[config.mk]
export PLATFORM = ihp-sg13g2
export DESIGN_NAME = fifo_rr_sched
export DESIGN_NICKNAME = d
export VERILOG_FILES = /design/src/rtl/fifo_sched_pkg.sv /design/src/rtl/rr_pick.sv /design/src/rtl/fifo_rr_sched.sv
export SDC_FILE = /design/constraint.sdc
export NUM_CORES = 1
export LEC_CHECK = 0
export BUFFER_PORTS_ARGS = -buffer_cell sg13g2_buf_2
export CORE_AREA = 25 25 88 91
export CTS_CLUSTER_DIAMETER = 120
export DETAILED_ROUTE_END_ITERATION = 6
export DIE_AREA = 0 0 113 116
export PLACE_DENSITY_LB_ADDON = 0.2
export SYNTH_ARGS = -nofsm -noshare
export SYNTH_HDL_FRONTEND = slang
export SYNTH_SLANG_ARGS = --single-unit
[constraint.sdc]
create_clock -name clk -period 0.98 [get_ports clk]
set_clock_uncertainty 0.2 [all_clocks]
set_input_delay 0.049 -clock clk [delete_from_list [all_inputs] [get_ports clk]]
set_output_delay 0.049 -clock clk [all_outputs]
set_load 0.02 [all_outputs]
[src/rtl/fifo_sched_pkg.sv]
// Shared types and helpers for the FIFO round-robin drain scheduler.
package fifo_sched_pkg;

  typedef enum logic {
    IDLE = 1'b0,
    XFER = 1'b1
  } state_e;

  // Bits needed to index n items; returns 0 for n <= 1.
  function automatic int clog2(input int n);
    int r;
    r = 0;
    for (int v = n - 1; v > 0; v = v >> 1) r++;
    return r;
  endfunction

endpackage

[src/rtl/rr_pick.sv]
// Rotating-priority picker: first set bit of req searching upward from last+1, wrapping.
module rr_pick
  import fifo_sched_pkg::*;
#(
  parameter  int NUM_Q = 4,
  localparam int IW    = clog2(NUM_Q)
) (
  input  logic [NUM_Q-1:0] req,
  input  logic [IW-1:0]    last,
  output logic [IW-1:0]    idx,
  output logic             any
);

  logic [IW-1:0] p;

  always_comb begin
    idx = '0;
    any = 1'b0;
    p   = '0;
    for (int k = 1; k <= NUM_Q; k++) begin
      p = IW'((int'(last) + k) % NUM_Q);
      if (!any && req[p]) begin
        any = 1'b1;
        idx = p;
      end
    end
  end

endmodule

[src/rtl/fifo_rr_sched.sv]
// Round-robin drain scheduler: grants one FIFO at a time for up to BURST words,
// muxing its head word onto the shared output and strobing its shift_out.
module fifo_rr_sched
  import fifo_sched_pkg::*;
#(
  parameter  int NUM_Q = 4,
  parameter  int WIDTH = 4,
  parameter  int BURST = 4,
  localparam int GW    = clog2(NUM_Q)
) (
  input  logic                   clk,
  input  logic                   res,
  input  logic [NUM_Q-1:0]       q_empty_n,
  input  logic [NUM_Q*WIDTH-1:0] q_data,
  input  logic [NUM_Q-1:0]       q_mask,
  output logic [NUM_Q-1:0]       q_shift_out,
  output logic [WIDTH-1:0]       out_data,
  output logic                   out_valid,
  input  logic                   out_ready,
  output logic [GW-1:0]          grant_id,
  output logic                   busy
);

  // state | meaning
  // IDLE  | no grant; pick next candidate after the last grant
  // XFER  | queue grant_q owns the output port for up to BURST words

  localparam int              BW        = (clog2(BURST) < 1) ? 1 : clog2(BURST);
  localparam logic [BW-1:0]   LAST_BEAT = BW'(BURST - 1);

  state_e           state_q, state_d;
  logic [GW-1:0]    grant_q, grant_d;
  logic [BW-1:0]    beat_q,  beat_d;
  logic [GW-1:0]    pick_idx;
  logic             pick_any;
  logic             xfer;
  logic [WIDTH-1:0] q_word [NUM_Q];

  for (genvar i = 0; i < NUM_Q; i++) begin : g_word
    assign q_word[i] = q_data[i*WIDTH +: WIDTH];
  end

  rr_pick #(.NUM_Q(NUM_Q)) u_pick (
    .req  (q_empty_n & q_mask),
    .last (grant_q),
    .idx  (pick_idx),
    .any  (pick_any)
  );

  // Pointer resets to the top index so the first search starts at queue 0.
  always_ff @(posedge clk or posedge res) begin
    if (res) begin
      state_q <= IDLE;
      grant_q <= GW'(NUM_Q - 1);
      beat_q  <= '0;
    end else begin
      state_q <= state_d;
      grant_q <= grant_d;
      beat_q  <= beat_d;
    end
  end

  always_comb begin
    state_d     = state_q;
    grant_d     = grant_q;
    beat_d      = beat_q;
    out_valid   = 1'b0;
    out_data    = '0;
    q_shift_out = '0;
    xfer        = 1'b0;
    case (state_q)
      IDLE: begin
        if (pick_any) begin
          grant_d = pick_idx;
          beat_d  = '0;
          state_d = XFER;
        end
      end
      XFER: begin
        out_valid            = q_empty_n[grant_q] & q_mask[grant_q];
        out_data             = q_word[grant_q];
        xfer                 = out_valid & out_ready;
        q_shift_out[grant_q] = xfer;
        if (!out_valid) begin
          state_d = IDLE;
        end else if (xfer) begin
          if (beat_q == LAST_BEAT) state_d = IDLE;
          else                     beat_d  = beat_q + 1'b1;
        end
      end
      default: state_d = IDLE;
    endcase
  end

  assign grant_id = grant_q;
  assign busy     = (state_q == XFER);

endmodule

# Word-level counts from Yosys, hierarchy flattened
# Cells that the tools add are included.
[word_totals] romBits=0 latchBits=0 out_inout_bits=12 ff_bits=5 memories=0 wordCells=73 ram_bits=0 input_bits=27
[op_classes] magnitude_cmp=7 n_mul=0 n_div=0 n_reduce_logical=9 n_addsub=5 shift=0 bitwise=6 mux=38 n_eq_ne=5
[ops] op="two-way mux 1 bit" count=16
[ops] op="two-way mux 2 bit" count=8
[ops] op="two-way mux 4 bit" count=4
[ops] op="< comparator 2 x 3 -> 1 bit, second input constant" count=5
[ops] op="binary-select mux 1 bit (select 2 bit)" count=6
[ops] op="bitwise AND 4 bit" count=2
[ops] op="binary-select mux 4 bit (select 2 bit)" count=1
[ops] op="adder 2 x 1 -> 2 bit, second input constant" count=3
[ops] op="adder 2 bit, second input constant" count=2
[ops] op="logical AND 1 bit" count=4
[ops] op="!= test 2 x 1 -> 1 bit, second input constant" count=2
[ops] op="!= test 2 bit, second input constant" count=2
[ops] op="case mux 2 bit (2 select lines)" count=1
[ops] op="AND reduction 4 bit" count=1
[ops] op=">= comparator 3 bit, second input constant" count=1
[ops] op="logical NOT 1 bit" count=3
[ops] op="inverter 2 -> 3 bit" count=1
[ops] op="bitwise AND 1 bit" count=2
[ops] op="demux 1 bit (select 2 bit)" count=1
[ops] op="equality test 2 bit, second input constant" count=1
[ops] op=">= comparator 2 x 1 -> 1 bit, second input constant" count=1
[ops] op="case mux 1 bit (2 select lines)" count=1
[ops] op="AND reduction 2 bit" count=1
[ops] op="inverter 1 bit" count=1

# Depth between registers and ports, before layout
# Gate-level depths: netlist (run 1).
[logic_depth] depth_word=15 ltp_mapped=4 mapped_depth_nobuf=4

# By module
# Synthesis (run 1) repeated with hierarchy kept, for this count alone.
[unflattened] cells_unflattened=65 hier_area_um2=952.5
[modules_own_cells] module="fifo_rr_sched" n_inst=1 seq_area_each_um2=244.9 area_per_inst_um2=803.8 cells_each=50
[modules_own_cells] module="rr_pick" n_inst=1 seq_area_each_um2=0.0 area_per_inst_um2=148.7 cells_each=15

# Least setup slack after synthesis (run 1)
# Ideal clock, no wire load.
[synth_timing] path_type="reg-to-output" start="register grant_q[0] (netlist: grant_id[0])" end="output port q_shift_out[1]" t_arrival_ps=922 setup_slack_ps=-191 n_path_buf=0 stages_incl_launch_ff=5 path_cell_list="dfrbpq_1 inv_8 mux4_1 nand3_1 nor3_1"
[synth_between] elab_chain_cells=6 word_cells_on_any_way=13 cone_classes="order compare (2); mux (7); bitwise (3); reduce/logical (1)"
[synth_lines] item="start, declared" line_no="fifo_rr_sched.sv:32" source="logic [GW-1:0] grant_q, grant_d;"
[synth_lines] item="start signal, assigned" line_no="fifo_rr_sched.sv:54" source="grant_q <= GW'(NUM_Q - 1);"
[synth_lines] item="start signal, assigned" line_no="fifo_rr_sched.sv:58" source="grant_q <= grant_d;"
[synth_lines] item="< comparator 2 x 3 -> 1 bit (not written as such) (tied with other cells)" line_no="fifo_rr_sched.sv:83" source="q_shift_out[grant_q] = xfer;"
[synth_lines] item="logical AND 1 bit (not written as such) / two-way mux 1 bit (equally long branches)" line_no="fifo_rr_sched.sv:83, fifo_rr_sched.sv:80"
[synth_lines] item="two-way mux 1 bit (not written as such) / bitwise AND 1 bit (equally long branches)" line_no="fifo_rr_sched.sv:83, fifo_rr_sched.sv:80"
[synth_lines] item="demux 1 bit (select 2 bit) / bitwise AND 1 bit (equally long branches)" line_no="fifo_rr_sched.sv:83, fifo_rr_sched.sv:82"
[synth_lines] item="bitwise AND 4 bit (no source line) *"
[synth_lines] item="two-way mux 4 bit *" line_no="fifo_rr_sched.sv:71" source="case (state_q)"
[synth_lines] item="end, declared" line_no="fifo_rr_sched.sv:16" source="output logic [NUM_Q-1:0] q_shift_out,"
# Every way passes the cells marked *; elsewhere a longest branch is shown, timed or not. The select of a mux whose other input is x is not followed.

# Worst setup path in the final report (run 1)
# Same ends and word-level chain as after synthesis.

==> qor_table.md, run 1 <==
| Group | Quantity | Reported |
|---|---|---|
| run status | Result of the run | complete, but fails checks |
| run status | Failing checks | negative setup slack |
| cells and area | Post-Route Utilization | 0.421 |
| drt | Final wirelength | 3340 µm |
| placement | Input/output buffers | 38 |
| setup path | Data required time of the worst path | 0.73 ns |
| cells and area | Number of fill cells in the layout | 270 |
| drt | Drt drc | 0 |
| timing | Number of max-fanout violations in the final report | 0 |
| timing | Final hold violation count | 0 |
| setup path | Start-to-end type of the worst setup path | register to primary output |
| yosys | Instance count of the mapped netlist | 63 |
| placement | Post-Place Cells | 126 |
| placement | Routability-driven placement congestion ratio | 0.499 |
| cells and area | Area taken by flip-flops and latches | 249 µm² |
| clock network | Clock tree from TritonCTS | built |
| yosys | Flip-flop and latch count after synthesis | 5 |
| yosys | Leading area contributor after synthesis | sg13g2_dfrbpq_1 |
| clock network | H-tree levels | 1 |
| timing | Fmax | 807 MHz |
| power | Portion of total power attributed to sequential cells | 0.255 |
| power | Psw | 0.000626 W |
| floorplanning | Starting density of the core | 0.230 |
| clock network | Clock network latency to the later pin of the worst-skew pair | 0.14 ns |
| floorplanning | Number of placement rows | 17 |
| yosys | Yosys cell types | 21 |
| cells and area | Final non-filler cell total | 139 |
| power | Switching part of the total | 0.355 |
| drt | Pre-antenna DRT Iters | 4 |
| yosys | Number of nets produced by synthesis | 90 |
| drt | Number of DRC markers after the initial detailed-route iteration | 53 |
| timing | Min cycle time layout | 1.24 ns |
| power | Internal cell power | 0.00114 W |
| setup path | Arrival time of data at the critical path endpoint | 0.99 ns |
| min path | Class of the tightest hold or removal check | input port to register |
| timing | Worst max-slew margin expressed relative to the limit | 0.933 |
| global routing | Initial antenna violation count | 0 |
| cells and area | Layout area overhead | 83.1% |
| timing | Period Utilization, post-route | 1.26 |
| global routing | Total grt overflow | 0 |
| power | Clock power share | 0.069 |
| setup path | Largest fanout of any net on the critical path | 3 |
| timing | Final Slew Violations | 0 |
| drt | Average vias per placed instance | 5.16 |
| floorplanning | # Taps | 0 |
| run | Number of max-cap violations | 0 |
| floorplanning | Vertical die dimension | 116 µm |
| floorplanning | Die Wd | 113 µm |
| floorplanning | Count of pins on the block boundary | 39 |
| yosys | Cell types with the largest area share after synthesis | sg13g2_dfrbpq_1, sg13g2_mux4_1, sg13g2_and2_1, sg13g2_nor3_1, sg13g2_nand2_1 |
| global routing | Total global-route track usage | 0.0366 |
| timing | Worst Max-Slew Pin Slew | 0.169 ns |
| power | Total power per unit cell area | 1040 nW/µm² |
| yosys | Netlist area before placement | 922 µm² |
| floorplanning | Area of the core region | 4010 µm² |
| drt | Vias | 717 |
| cells and area | Nets | 167 |
| cells and area | Multi-input gate area in the final layout | 650 µm² |
| clock network | Largest buffer count on any clock path | 2 |
| cells and area | Antenna diode instance count | 0 |
| global routing | Maximum number of pins on one net before global-route repair | 9 |
| clock network | Root buf cell | sg13g2_buf_2 |
| drt | Count of nets left with antenna violations after detail routing | 0 |
| yosys | Sequential area share after synthesis | 0.266 |
| timing | RSZ-0062 raised after global routing | true |
| cells and area | Share of cells above drive strength 1 | 0.468 |
| power | Leakage | 154 nW |
| global routing | Global-route wire length before repair | 5160 µm |
| clock network | Reg clk slew, reported paths | 0.04 ns |
| drt | Routed wire per std cell | 24.0 µm |
| setup path | CP Capture Type | primary output |
| setup path | Startpoint kind of the worst setup timing path | register |
| floorplanning | Area enclosed by the die boundary | 13100 µm² |
| yosys | Proportion of netlist area held by the largest area contributor | 0.266 |
| clock network | Clock sink count | 5 |
| placement | HPWL after detailed placement | 2770 µm |
| power | Worst supply voltage drop on vdd | 8.11 mV |
| timing | Worst slack on hold paths | 0.0128 ns |
| clock network | CTS buffer count | 3 |
| yosys | Yosys warns | 1 |
| timing | Worst setup slack after layout | -0.260 ns |
| global routing | Vias in the first global route | 751 |
| timing | Final Setup Violations | 14 |
| power | Proportion of power drawn by combinational gates | 0.677 |
| yosys | Avg Inst Size Synth | 14.6 µm² |
==> stage by stage <==
| step | instance area, µm² | TNS [ns] | total power (W) | worst slack, ns |
|---|---|---|---|---|
| after CTS | 1670 | -2.52 | 0.00173 | -0.234 |
| after detailed placement | 1520 | -0.577 | 0.00147 | -0.0834 |
| after floorplan | 960 | -0.298 | 0.00107 | -0.0977 |
| final | 1690 | -2.56 | 0.00176 | -0.260 |
| after global routing | 1690 | -3.33 | 0.00188 | -0.295 |
| after global placement | 1520 | -0.433 | 0.00146 | -0.0782 |
==> power groups by stage <==
| stage | sequential (W) | combinational (W) | clock [W] |
|---|---|---|---|
| finish | 0.000449 | 0.00119 | 0.000121 |
| global route | 0.000456 | 0.00129 | 0.000138 |
| CTS | 0.000449 | 0.00116 | 0.000122 |
| detailed placement | 0.000446 | 0.00102 | 0 |
| global placement | 0.000444 | 0.00102 | 0 |
| floorplan | 0.000460 | 0.000608 | 0 |
==> logic make-up after synthesis <==
family | after synthesis | share of synthesized area
flops | 5 | 0.266
simple gates | 33 | 0.319
mux | 5 | 0.207
buf+inv | 8 | 0.0689
compound gates | 12 | 0.140
==> what timing repair did <==
item,in CTS,in global routing
endpoints found under the hold margin,1,0
endpoints found under the setup margin,13,15
hold buffers,1,0
setup buffers,7,3
pin swaps,2,3
gates resized for setup,9,6
==> area by class of cell <==
type / count / area share
Timing Repair Buffer: 75 / 0.424
Multi-Input combinational cell: 50 / 0.385
Sequential cell: 5 / 0.147
Inverter: 5 / 0.0247
Clock buffer: 3 / 0.0161
Clock inverter: 1 / 0.00323
==> cell usage in the layout (no fill, tap or decap) <==
master	Yosys	routed
sg13g2_a21o_1	2	2
sg13g2_nand4_1	2	2
sg13g2_inv_1	4	4
sg13g2_mux4_1	5	5
sg13g2_inv_8	1	1
sg13g2_and2_1	8	8
sg13g2_buf_1	2	23
sg13g2_a221oi_1	2	2
sg13g2_buf_8	0	4
sg13g2_nand2_1	6	4
sg13g2_nor3_2	0	4
sg13g2_a21oi_1	4	4
sg13g2_nand2b_1	1	1
sg13g2_nor3_1	5	1
sg13g2_nand3_1	4	4
sg13g2_nand2_2	0	2
sg13g2_or4_1	1	1
sg13g2_buf_2	1	48
sg13g2_o21ai_1	3	3
sg13g2_dfrbpq_2	0	2
sg13g2_dfrbpq_1	5	3
sg13g2_nor4_1	1	1
sg13g2_buf_4	0	2
sg13g2_dlygate4sd3_1	0	1
sg13g2_nor2_1	4	4
sg13g2_inv_2	0	1
sg13g2_a22oi_1	1	1
sg13g2_and2_2	1	1
==> sequential cells by signal, summed over array words and instances, names as in the netlist <==
signal    count
beat_q        2
grant_id      2
busy          1
==> worst paths after layout <==
| check | slack, ns | cells past startpoint | endpoint | start |
|---|---|---|---|---|
| worst min-delay path | 0.01 | 4 | busy | out_ready |
| max in group asynchronous | 0.54 | 2 | beat_q[1] | res |
| worst max-delay path | -0.26 | 5 | q_shift_out[1] | grant_id[0] |
| worst max register to register | -0.21 | 7 | beat_q[0] | grant_id[0] |
| min in group asynchronous | 0.02 | 2 | grant_id[0] | res |
| worst min register to register | 0.12 | 2 | beat_q[1] | beat_q[1] |
==> metal layers <==
layer / share of wire / track usage / routed length (µm) / vias up
Metal2: 0.66 / 0.103 / 2190 / 321
Metal1: - / - / - / 392
Metal4: 0.0018 / 0 / 6 / 0
Metal3: 0.34 / 0.0490 / 1140 / 4
Metal5: 0 / 0 / 0 / -
==> cell usage after synthesis, drive strengths merged <==
| library cell | n |
|---|---|
| a21o | 2 |
| a21oi | 4 |
| a221oi | 2 |
| a22oi | 1 |
| and2 | 9 |
| buf | 3 |
| dfrbpq | 5 |
| inv | 5 |
| mux4 | 5 |
| nand2 | 6 |
| nand2b | 1 |
| nand3 | 4 |
| nand4 | 2 |
| nor2 | 4 |
| nor3 | 5 |
| nor4 | 1 |
| o21ai | 3 |
| or4 | 1 |
==> critical path: stages, from the launching register on <==
cell and delay [ns]:
sg13g2_dfrbpq_2 0.22, sg13g2_inv_8 0.03, sg13g2_mux4_1 0.20, sg13g2_nand3_1 0.17
sg13g2_nor3_2 0.10, sg13g2_buf_2 0.13
(Power assumes the default switching activity.)
==> run 2: changes to the inputs <==
--- a/config.mk
+++ b/config.mk
@@ -13,4 +13,5 @@
 export PLACE_DENSITY_LB_ADDON = 0.2
 export SYNTH_ARGS = -nofsm -noshare
 export SYNTH_HDL_FRONTEND = slang
+export SYNTH_HIERARCHICAL = 1
 export SYNTH_SLANG_ARGS = --single-unit
==> run 2 against run 1 <==
  * The flow still finishes with violations (negative setup slack)
  * Via count fell by 16%
  * Flip-flop and latch count did not move
  * Core utilization fell by 3.2 points
  * Non-clock buffer count fell by 15
  * Synthesized area rose by 3.3%
  * Fmax rose by 1.6%
  * Register-to-register slack improved by 0.06 ns
  * Highest routed layer is now Metal3
==> qor_table.md, run 2 <==
| Group | Quantity | Reported | Delta |
|---|---|---|---|
| floorplanning | Count of pins on the block boundary | 39 | unchanged |
| setup path | Stage delay of the slowest cell on the critical path | 0.22 ns | about the same |
| floorplanning | Area of the core region | 4010 µm² | unchanged |
| floorplanning | Starting density of the core | 0.238 | +0.00769 |
| global routing | Total grt overflow | 0 | unchanged |
| power | Worst supply voltage drop on vdd | 3.27 mV | -60% |
| drt | Number of DRC markers after the initial detailed-route iteration | 19 | -64% |
| timing | Min cycle time layout | 1.22 ns | -0.0189 ns |
| setup path | Worst r2r src | grant_id[0] |  |
| cells and area | Share of cells above drive strength 1 | 0.444 | -0.0232 |
| yosys | Leading area contributor after synthesis | sg13g2_dfrbpq_1 |  |
| timing | Final hold violation count | 0 | unchanged |
| global routing | Vias in the first global route | 668 | -11% |
| floorplanning | Die Wd | 113 µm | unchanged |
| yosys | Sequential area share after synthesis | 0.257 | -0.00861 |
| yosys | Number of nets produced by synthesis | 92 | +2.2% |
| setup path | Depth of the worst register-to-register path | 5 | -2 |
| setup path | Startpoint kind of the worst setup timing path | register |  |
| clock network | Largest buffer count on any clock path | 2 | unchanged |
| timing | Worst max-slew margin expressed relative to the limit | 0.912 | -0.0207 |
| drt | Final wirelength | 2960 µm | -11% |
| floorplanning | Vertical die dimension | 116 µm | unchanged |
| clock network | Clock sink count | 5 | unchanged |
| drt | Average vias per placed instance | 4.76 | -7.7% |
| setup path | Start-to-end type of the worst setup path | register to primary output |  |
| run status | Failing checks | negative setup slack |  |
| placement | Instance area at placement | 1420 µm² | -6.2% |
| global routing | Initial antenna violation count | 0 | unchanged |
| clock network | Clock tree from TritonCTS | built |  |
| setup path | Worst setup slack for register-to-register paths | -0.15 ns | +0.06 ns |
| placement | HPWL after detailed placement | 2600 µm | -6.1% |
| yosys | Netlist area before placement | 953 µm² | +3.3% |
| drt | Drt drc | 0 | unchanged |
| setup path | Arrival time of data at the critical path endpoint | 0.97 ns | -0.02 ns |
| timing | Fmax | 819 MHz | +1.6% |
| power | Overall power | 0.00171 W | -2.9% |
| placement | Routability-driven placement congestion ratio | 0.536 | +7.6% |
| yosys | Leading cell type by number of instances after synthesis | sg13g2_nand2_1 |  |
| cells and area | Commonest non-fill, non-tap cell in the layout | sg13g2_buf_2 |  |
| yosys | Most common flop cell mapped by yosys | sg13g2_dfrbpq_1 |  |
| clock network | H-tree levels | 1 | unchanged |
| timing | Number of max-fanout violations in the final report | 0 | unchanged |
| clock network | Clock network latency to the later pin of the worst-skew pair | 0.14 ns | about the same |
| cells and area | Final Instance Area | 1560 µm² | -7.5% |
| power | Leakage | 160 nW | +3.3% |
| timing | Final Setup Violations | 14 | unchanged |
| setup path | Largest fanout of any net on the critical path | 5 | +2 |
| run | Number of max-cap violations | 0 | unchanged |
| global routing | Global-route wire length before repair | 4450 µm | -14% |
| run status | Result of the run | complete, but fails checks |  |
| yosys | Instance count of the mapped netlist | 65 | +3.2% |
| timing | RSZ-0062 raised after global routing | true |  |
| floorplanning | # Taps | 0 | unchanged |
| setup path | CP Capture Type | primary output |  |
| setup path | Cells along the critical path | inv_8 > mux4_1 > or2_2 > nor3_2 > buf_2 |  |
| global routing | Total global-route track usage | 0.0319 | -0.00477 |
| drt | Pre-antenna DRT Iters | 4 | unchanged |
| yosys | Synth top cells by count | sg13g2_nand2_1, sg13g2_inv_1, sg13g2_o21ai_1 |  |
| yosys | Yosys cell types | 20 | -4.8% |
| clock network | Reg clk slew, reported paths | 0.04 ns | about the same |
| yosys | Avg Inst Size Synth | 14.7 µm² | +0.17% |
| cells and area | Layout area overhead | 63.8% |  |
| cells and area | Commonest cells after routing, fill and taps aside | sg13g2_buf_2, sg13g2_buf_1, sg13g2_nand2_1 |  |
| drt | Routed wire per std cell | 23.5 µm | -2.2% |
| cells and area | Nets | 154 | -7.8% |
| yosys | Flip-flop and latch count after synthesis | 5 | unchanged |
| timing | Worst Max-Slew Pin Slew | 0.221 ns | +0.0519 ns |
| timing | Worst setup slack after layout | -0.241 ns | +0.0189 ns |
| power | Total power per unit cell area | 1100 nW/µm² | +5.0% |
| clock network | CTS buffer count | 3 | unchanged |
| setup path | Worst r2r dst | beat_q[1] |  |
| timing | Final Slew Violations | 0 | unchanged |
| floorplanning | Area enclosed by the die boundary | 13100 µm² | unchanged |
| floorplanning | Number of placement rows | 17 | unchanged |
| timing | Period Utilization, post-route | 1.25 | -0.0193 |
| yosys | Yosys warns | 4 | +3 |
| placement | Input/output buffers | 38 | unchanged |
| yosys | Proportion of netlist area held by the largest area contributor | 0.257 | -0.00861 |
| drt | Count of nets left with antenna violations after detail routing | 0 | unchanged |
| global routing | Maximum number of pins on one net before global-route repair | 8 | -1 |
| min path | Class of the tightest hold or removal check | input port to asynchronous set/reset pin |  |
| yosys | Cell types with the largest area share after synthesis | sg13g2_dfrbpq_1, sg13g2_mux4_1, sg13g2_nand2_1, sg13g2_o21ai_1, sg13g2_inv_1 |  |
| setup path | Data required time of the worst path | 0.73 ns | about the same |
| setup path | Critical Path Slowest Stage Cell | sg13g2_mux4_1 |  |
| drt | Vias | 600 | -16% |
| clock network | Root buf cell | sg13g2_buf_2 |  |
| cells and area | Antenna diode instance count | 0 | unchanged |
## run 2: cell count changes after synthesis, sizes merged, moves of 3 or more
cell   previous run  this run
and2              9         5
inv               5        10
nand2             6        10
nand3             4         1
nor2              4         0
nor2b             0         3
o21ai             3         8
## run 2: how the worst max path moves through the flow
stage	from	to	slack (ns)	cells past startpoint
after floorplan	grant_id[0]	beat_q[0]	-0.15	6
after global routing	grant_id[0]	q_shift_out[0]	-0.31	5
after detailed placement	grant_id[0]	q_shift_out[2]	-0.16	5
after global placement	grant_id[0]	q_shift_out[2]	-0.14	5
after CTS	grant_id[0]	q_shift_out[2]	-0.26	5
final	grant_id[0]	q_shift_out[2]	-0.24	5
## run 2: layer usage
layer | track usage | up-vias | wire (µm)
Metal3 | 0.0540 | 0 | 1380
Metal5 | 0 | - | 0
Metal1 | - | 356 | -
Metal2 | 0.0752 | 244 | 1580
Metal4 | 0 | 0 | 0
## run 2: kinds of logic (layout without fill, tap and decap cells)
group	count (synthesis)	count (layout)	synth area share
DFF	5	5	0.257
AOI/OAI and AO/OA	12	12	0.122
buffers and inverters	13	74	0.135
and+or+nand+nor	29	29	0.267
muxes	6	6	0.219
## run 2: final cells by class
cell class	count	area, µm²
timing repair buffer	60	590
sequential	5	249
clock inverter	1	5.44
clock buffer	3	27.2
multi-input combinational	47	610
inverter	10	79.8
fill	281	2450
## run 2: per-stage QoR
stage / setup TNS [ns] / instances / util / worst slack [ns] / hold slack (ns)
5_1_grt: -3.35 / 126 / 0.389 / -0.306 / 0.0180
3_3_place_gp: -1.17 / 116 / 0.355 / -0.135 / 0.100
3_5_place_dp: -1.39 / 116 / 0.355 / -0.156 / 0.0988
6_report: -2.50 / 126 / 0.389 / -0.241 / 0.00246
4_1_cts: -2.41 / 122 / 0.372 / -0.255 / 0.00570
2_1_floorplan: -0.893 / 65 / - / -0.150 / 0.0368
## run 2: repair_timing
action	CTS	global route
pin swaps	3	4
resized for setup	3	5
setup endpoints to repair	14	14
hold buffers	1	0
endpoints found under the hold margin	1	0
setup buffers	1	4
## run 2: worst max-delay path, delay by kind of cell, from the launching register on
kind,cells,cell delay (ns)
buffers and inverters,2,0.14
flip-flops,1,0.21
AND/OR/NAND/NOR,2,0.26
multiplexers,1,0.22
## run 2: power breakdown
group | internal (W) | total (W) | switching (W)
logic | 0.000641 | 0.00112 | 0.000481
clock network | 0.0000630 | 0.000113 | 0.0000502
registers | 0.000404 | 0.000475 | 0.0000711
total | 0.00111 | 0.00171 | 0.000603
==> run 3: changes to the inputs <==
--- a/config.mk
+++ b/config.mk
@@ -8,10 +8,13 @@
 export BUFFER_PORTS_ARGS = -buffer_cell sg13g2_buf_2
 export CORE_AREA = 25 25 88 91
 export CTS_CLUSTER_DIAMETER = 120
+export CTS_CLUSTER_SIZE = 5
 export DETAILED_ROUTE_END_ITERATION = 6
 export DIE_AREA = 0 0 113 116
 export PLACE_DENSITY_LB_ADDON = 0.2
+export RECOVER_POWER = 100
 export SYNTH_ARGS = -nofsm -noshare
 export SYNTH_HDL_FRONTEND = slang
 export SYNTH_HIERARCHICAL = 1
 export SYNTH_SLANG_ARGS = --single-unit
+export TNS_END_PERCENT = 1
==> run 3 against run 2 <==
  * Highest routed layer is now Metal4
  * Flip-flop and latch count is the same
  * Fmax grew 0.71%
  * Final area shrank 6.4%
  * Largest power group unchanged
  * Sequential power shrank 4%
  * The run still ends with negative setup slack unresolved
  * Largest cell class unchanged
  * Non-clock buffer count shrank 6
  * Cell count shrank 4.8%
==> qor_table.md, run 3 (synthesis results as in run 2) <==
| Group | Quantity | Reported | Delta |
|---|---|---|---|
| run status | Result of the run | complete, but fails checks |  |
| run status | Failing checks | negative setup slack |  |
| floorplanning | # Taps | 0 | unchanged |
| cells and area | Post-Route Utilization | 0.364 | -0.0249 |
| cells and area | Commonest cells after routing, fill and taps aside | sg13g2_buf_2, sg13g2_nand2_1, sg13g2_buf_1 |  |
| clock network | Root buf cell | sg13g2_buf_2 |  |
| clock network | Clock tree from TritonCTS | built |  |
| cells and area | Share of cells above drive strength 1 | 0.450 | +0.00556 |
| placement | Placement-stage worst setup slack | -0.138 ns | +0.0180 ns |
| clock network | H-tree levels | 1 | unchanged |
| drt | Detailed-routed wire length on Metal3 | 1350 µm | -1.7% |
| cells and area | Number of fill cells in the layout | 281 | unchanged |
| floorplanning | Starting density of the core | 0.238 | unchanged |
| placement | Routability-driven placement congestion ratio | 0.547 | +2.1% |
| run | Number of max-cap violations | 0 | unchanged |
| drt | Number of DRC markers after the initial detailed-route iteration | 29 | +10 |
| timing | Final Setup Violations | 13 | -1 |
| timing | Min cycle time layout | 1.21 ns | -0.00855 ns |
| setup path | CP Capture Type | primary output |  |
| clock network | Clock network latency to the later pin of the worst-skew pair | 0.14 ns | about the same |
| floorplanning | Number of placement rows | 17 | unchanged |
| drt | Drt drc | 0 | unchanged |
| cells and area | Final non-filler cell total | 120 | -4.8% |
| clock network | CTS buffer count | 3 | unchanged |
| placement | HPWL after detailed placement | 2600 µm | -0.36% |
| setup path | Start-to-end type of the worst setup path | register to primary output |  |
| placement | Post-Place Cells | 114 | -1.7% |
| cells and area | Commonest non-fill, non-tap cell in the layout | sg13g2_buf_2 |  |
| floorplanning | Vertical die dimension | 116 µm | unchanged |
| floorplanning | Die Wd | 113 µm | unchanged |
| power | Total power per unit cell area | 1070 nW/µm² | -2.8% |
| timing | Worst max-slew margin expressed relative to the limit | 0.922 | +0.0100 |
| cells and area | Final Instance Area | 1460 µm² | -6.4% |
| drt | Final wirelength | 2940 µm | -0.57% |
| placement | Input/output buffers | 38 | unchanged |
| timing | Worst setup slack after layout | -0.232 ns | +0.00855 ns |
| timing | Final hold violation count | 0 | unchanged |
| setup path | Largest fanout of any net on the critical path | 5 | unchanged |
| timing | RSZ-0062 raised after global routing | true |  |
| timing | Final Slew Violations | 0 | unchanged |
| power | Worst supply voltage drop on vdd | 6.31 mV | +93% |
| floorplanning | Area of the core region | 4010 µm² | unchanged |
| timing | Number of max-fanout violations in the final report | 0 | unchanged |
| global routing | Maximum number of pins on one net before global-route repair | 8 | unchanged |
| placement | Instance area at placement | 1400 µm² | -1.9% |
| timing | Period Utilization, post-route | 1.24 | -0.00872 |
| drt | Count of nets left with antenna violations after detail routing | 0 | unchanged |
| drt | Average vias per placed instance | 4.93 | +3.6% |
| drt | Routed wire per std cell | 24.5 µm | +4.4% |
| global routing | Global-route wire length before repair | 4510 µm | +1.3% |
| timing | Worst slack on hold paths | 0.00670 ns | +0.00424 ns |
| power | Leakage | 165 nW | +3.1% |
| setup path | Startpoint kind of the worst setup timing path | register |  |
| cells and area | Antenna diode instance count | 0 | unchanged |
| drt | Wire length on Metal2 | 1580 µm | -0.13% |
| clock network | Largest buffer count on any clock path | 2 | unchanged |
| global routing | Initial antenna violation count | 0 | unchanged |
| floorplanning | Count of pins on the block boundary | 39 | unchanged |
| setup path | Data required time of the worst path | 0.73 ns | about the same |
| drt | Metal4 Wirelength | 7 µm | +7 µm |
| timing | Fmax | 825 MHz | +0.71% |
| clock network | Reg clk slew, reported paths | 0.04 ns | about the same |
| cells and area | Layout area overhead | 53.3% |  |
| drt | Vias | 592 | -1.3% |
| clock network | Clock sink count | 5 | unchanged |
| global routing | Vias in the first global route | 663 | -0.75% |
| global routing | Total grt overflow | 0 | unchanged |
| drt | Pre-antenna DRT Iters | 3 | -1 |
| cells and area | Nets | 148 | -3.9% |
| setup path | Arrival time of data at the critical path endpoint | 0.96 ns | about the same |
| floorplanning | Area enclosed by the die boundary | 13100 µm² | unchanged |
| timing | Worst Max-Slew Pin Slew | 0.196 ns | -0.0251 ns |
| min path | Class of the tightest hold or removal check | input port to asynchronous set/reset pin |  |
| global routing | Total global-route track usage | 0.0323 | +0.000470 |
run 3: cell count changes in the layout (fill, tap and decap cells not counted):
cell / change
sg13g2_buf_1: -5
sg13g2_buf_8: -1
sg13g2_buf_4: +1
sg13g2_dfrbpq_2: -1
sg13g2_inv_4: +1
sg13g2_inv_8: -1
sg13g2_dfrbpq_1: +1
sg13g2_buf_16: -1
run 3: per-layer routing:
| layer | global-route usage | up-vias | share of wire |
|---|---|---|---|
| Metal1 | - | 342 | - |
| Metal2 | 0.0812 | 246 | 0.54 |
| Metal3 | 0.0510 | 4 | 0.46 |
| Metal4 | 0 | 0 | 0.0024 |
| Metal5 | 0 | - | 0 |
run 3: path summary, 6_finish.rpt:
check | start | slack (ns) | to | cells past startpoint
setup / recovery | grant_id[0] | -0.23 | q_shift_out[1] | 5
hold / removal | res | 0.007 | busy | 2
setup reg to reg | grant_id[0] | -0.15 | beat_q[0] | 5
hold reg to reg | beat_q[1] | 0.11 | beat_q[1] | 2
max in group asynchronous | res | 0.55 | grant_id[0] | 2
min in group clk | out_ready | 0.03 | beat_q[0] | 5
run 3: final cells by class:
cell class | count | area [µm²] | area share
repair buffers | 54 | 499 | 0.342
inverters | 10 | 72.6 | 0.0497
multi-input cells | 47 | 610 | 0.417
flip-flops and latches | 5 | 247 | 0.169
clock buffers | 3 | 27.2 | 0.0186
clock inverters | 1 | 5.44 | 0.00373
run 3: report_power, final:
part	switching, W	total, W	internal, W
clock network	0.0000535	0.000117	0.0000631
logic	0.000460	0.000984	0.000525
registers	0.0000565	0.000456	0.000400
total	0.000569	0.00156	0.000988
run 3: critical path: stages (launching register included):
cell and delay (ns):
sg13g2_dfrbpq_2 0.21, sg13g2_inv_8 0.03, sg13g2_mux4_1 0.21, sg13g2_or2_2 0.18, sg13g2_nor3_2 0.08, sg13g2_buf_2 0.12
run 3: metrics by stage:
stage	TNS (ns)	total power, W
floorplan	-0.934	0.00116
global route	-3.02	0.00168
global placement	-1.13	0.00144
finish	-2.18	0.00156
CTS	-2.34	0.00158
detailed placement	-1.24	0.00145
run 3: repair_timing:
item	4_1_cts	5_1_grt
hold buffers	1	0
hold endpoints to repair	1	0
pin swaps	1	0
setup buffers	1	0
resized for setup	4	1
setup endpoints to repair	14	14
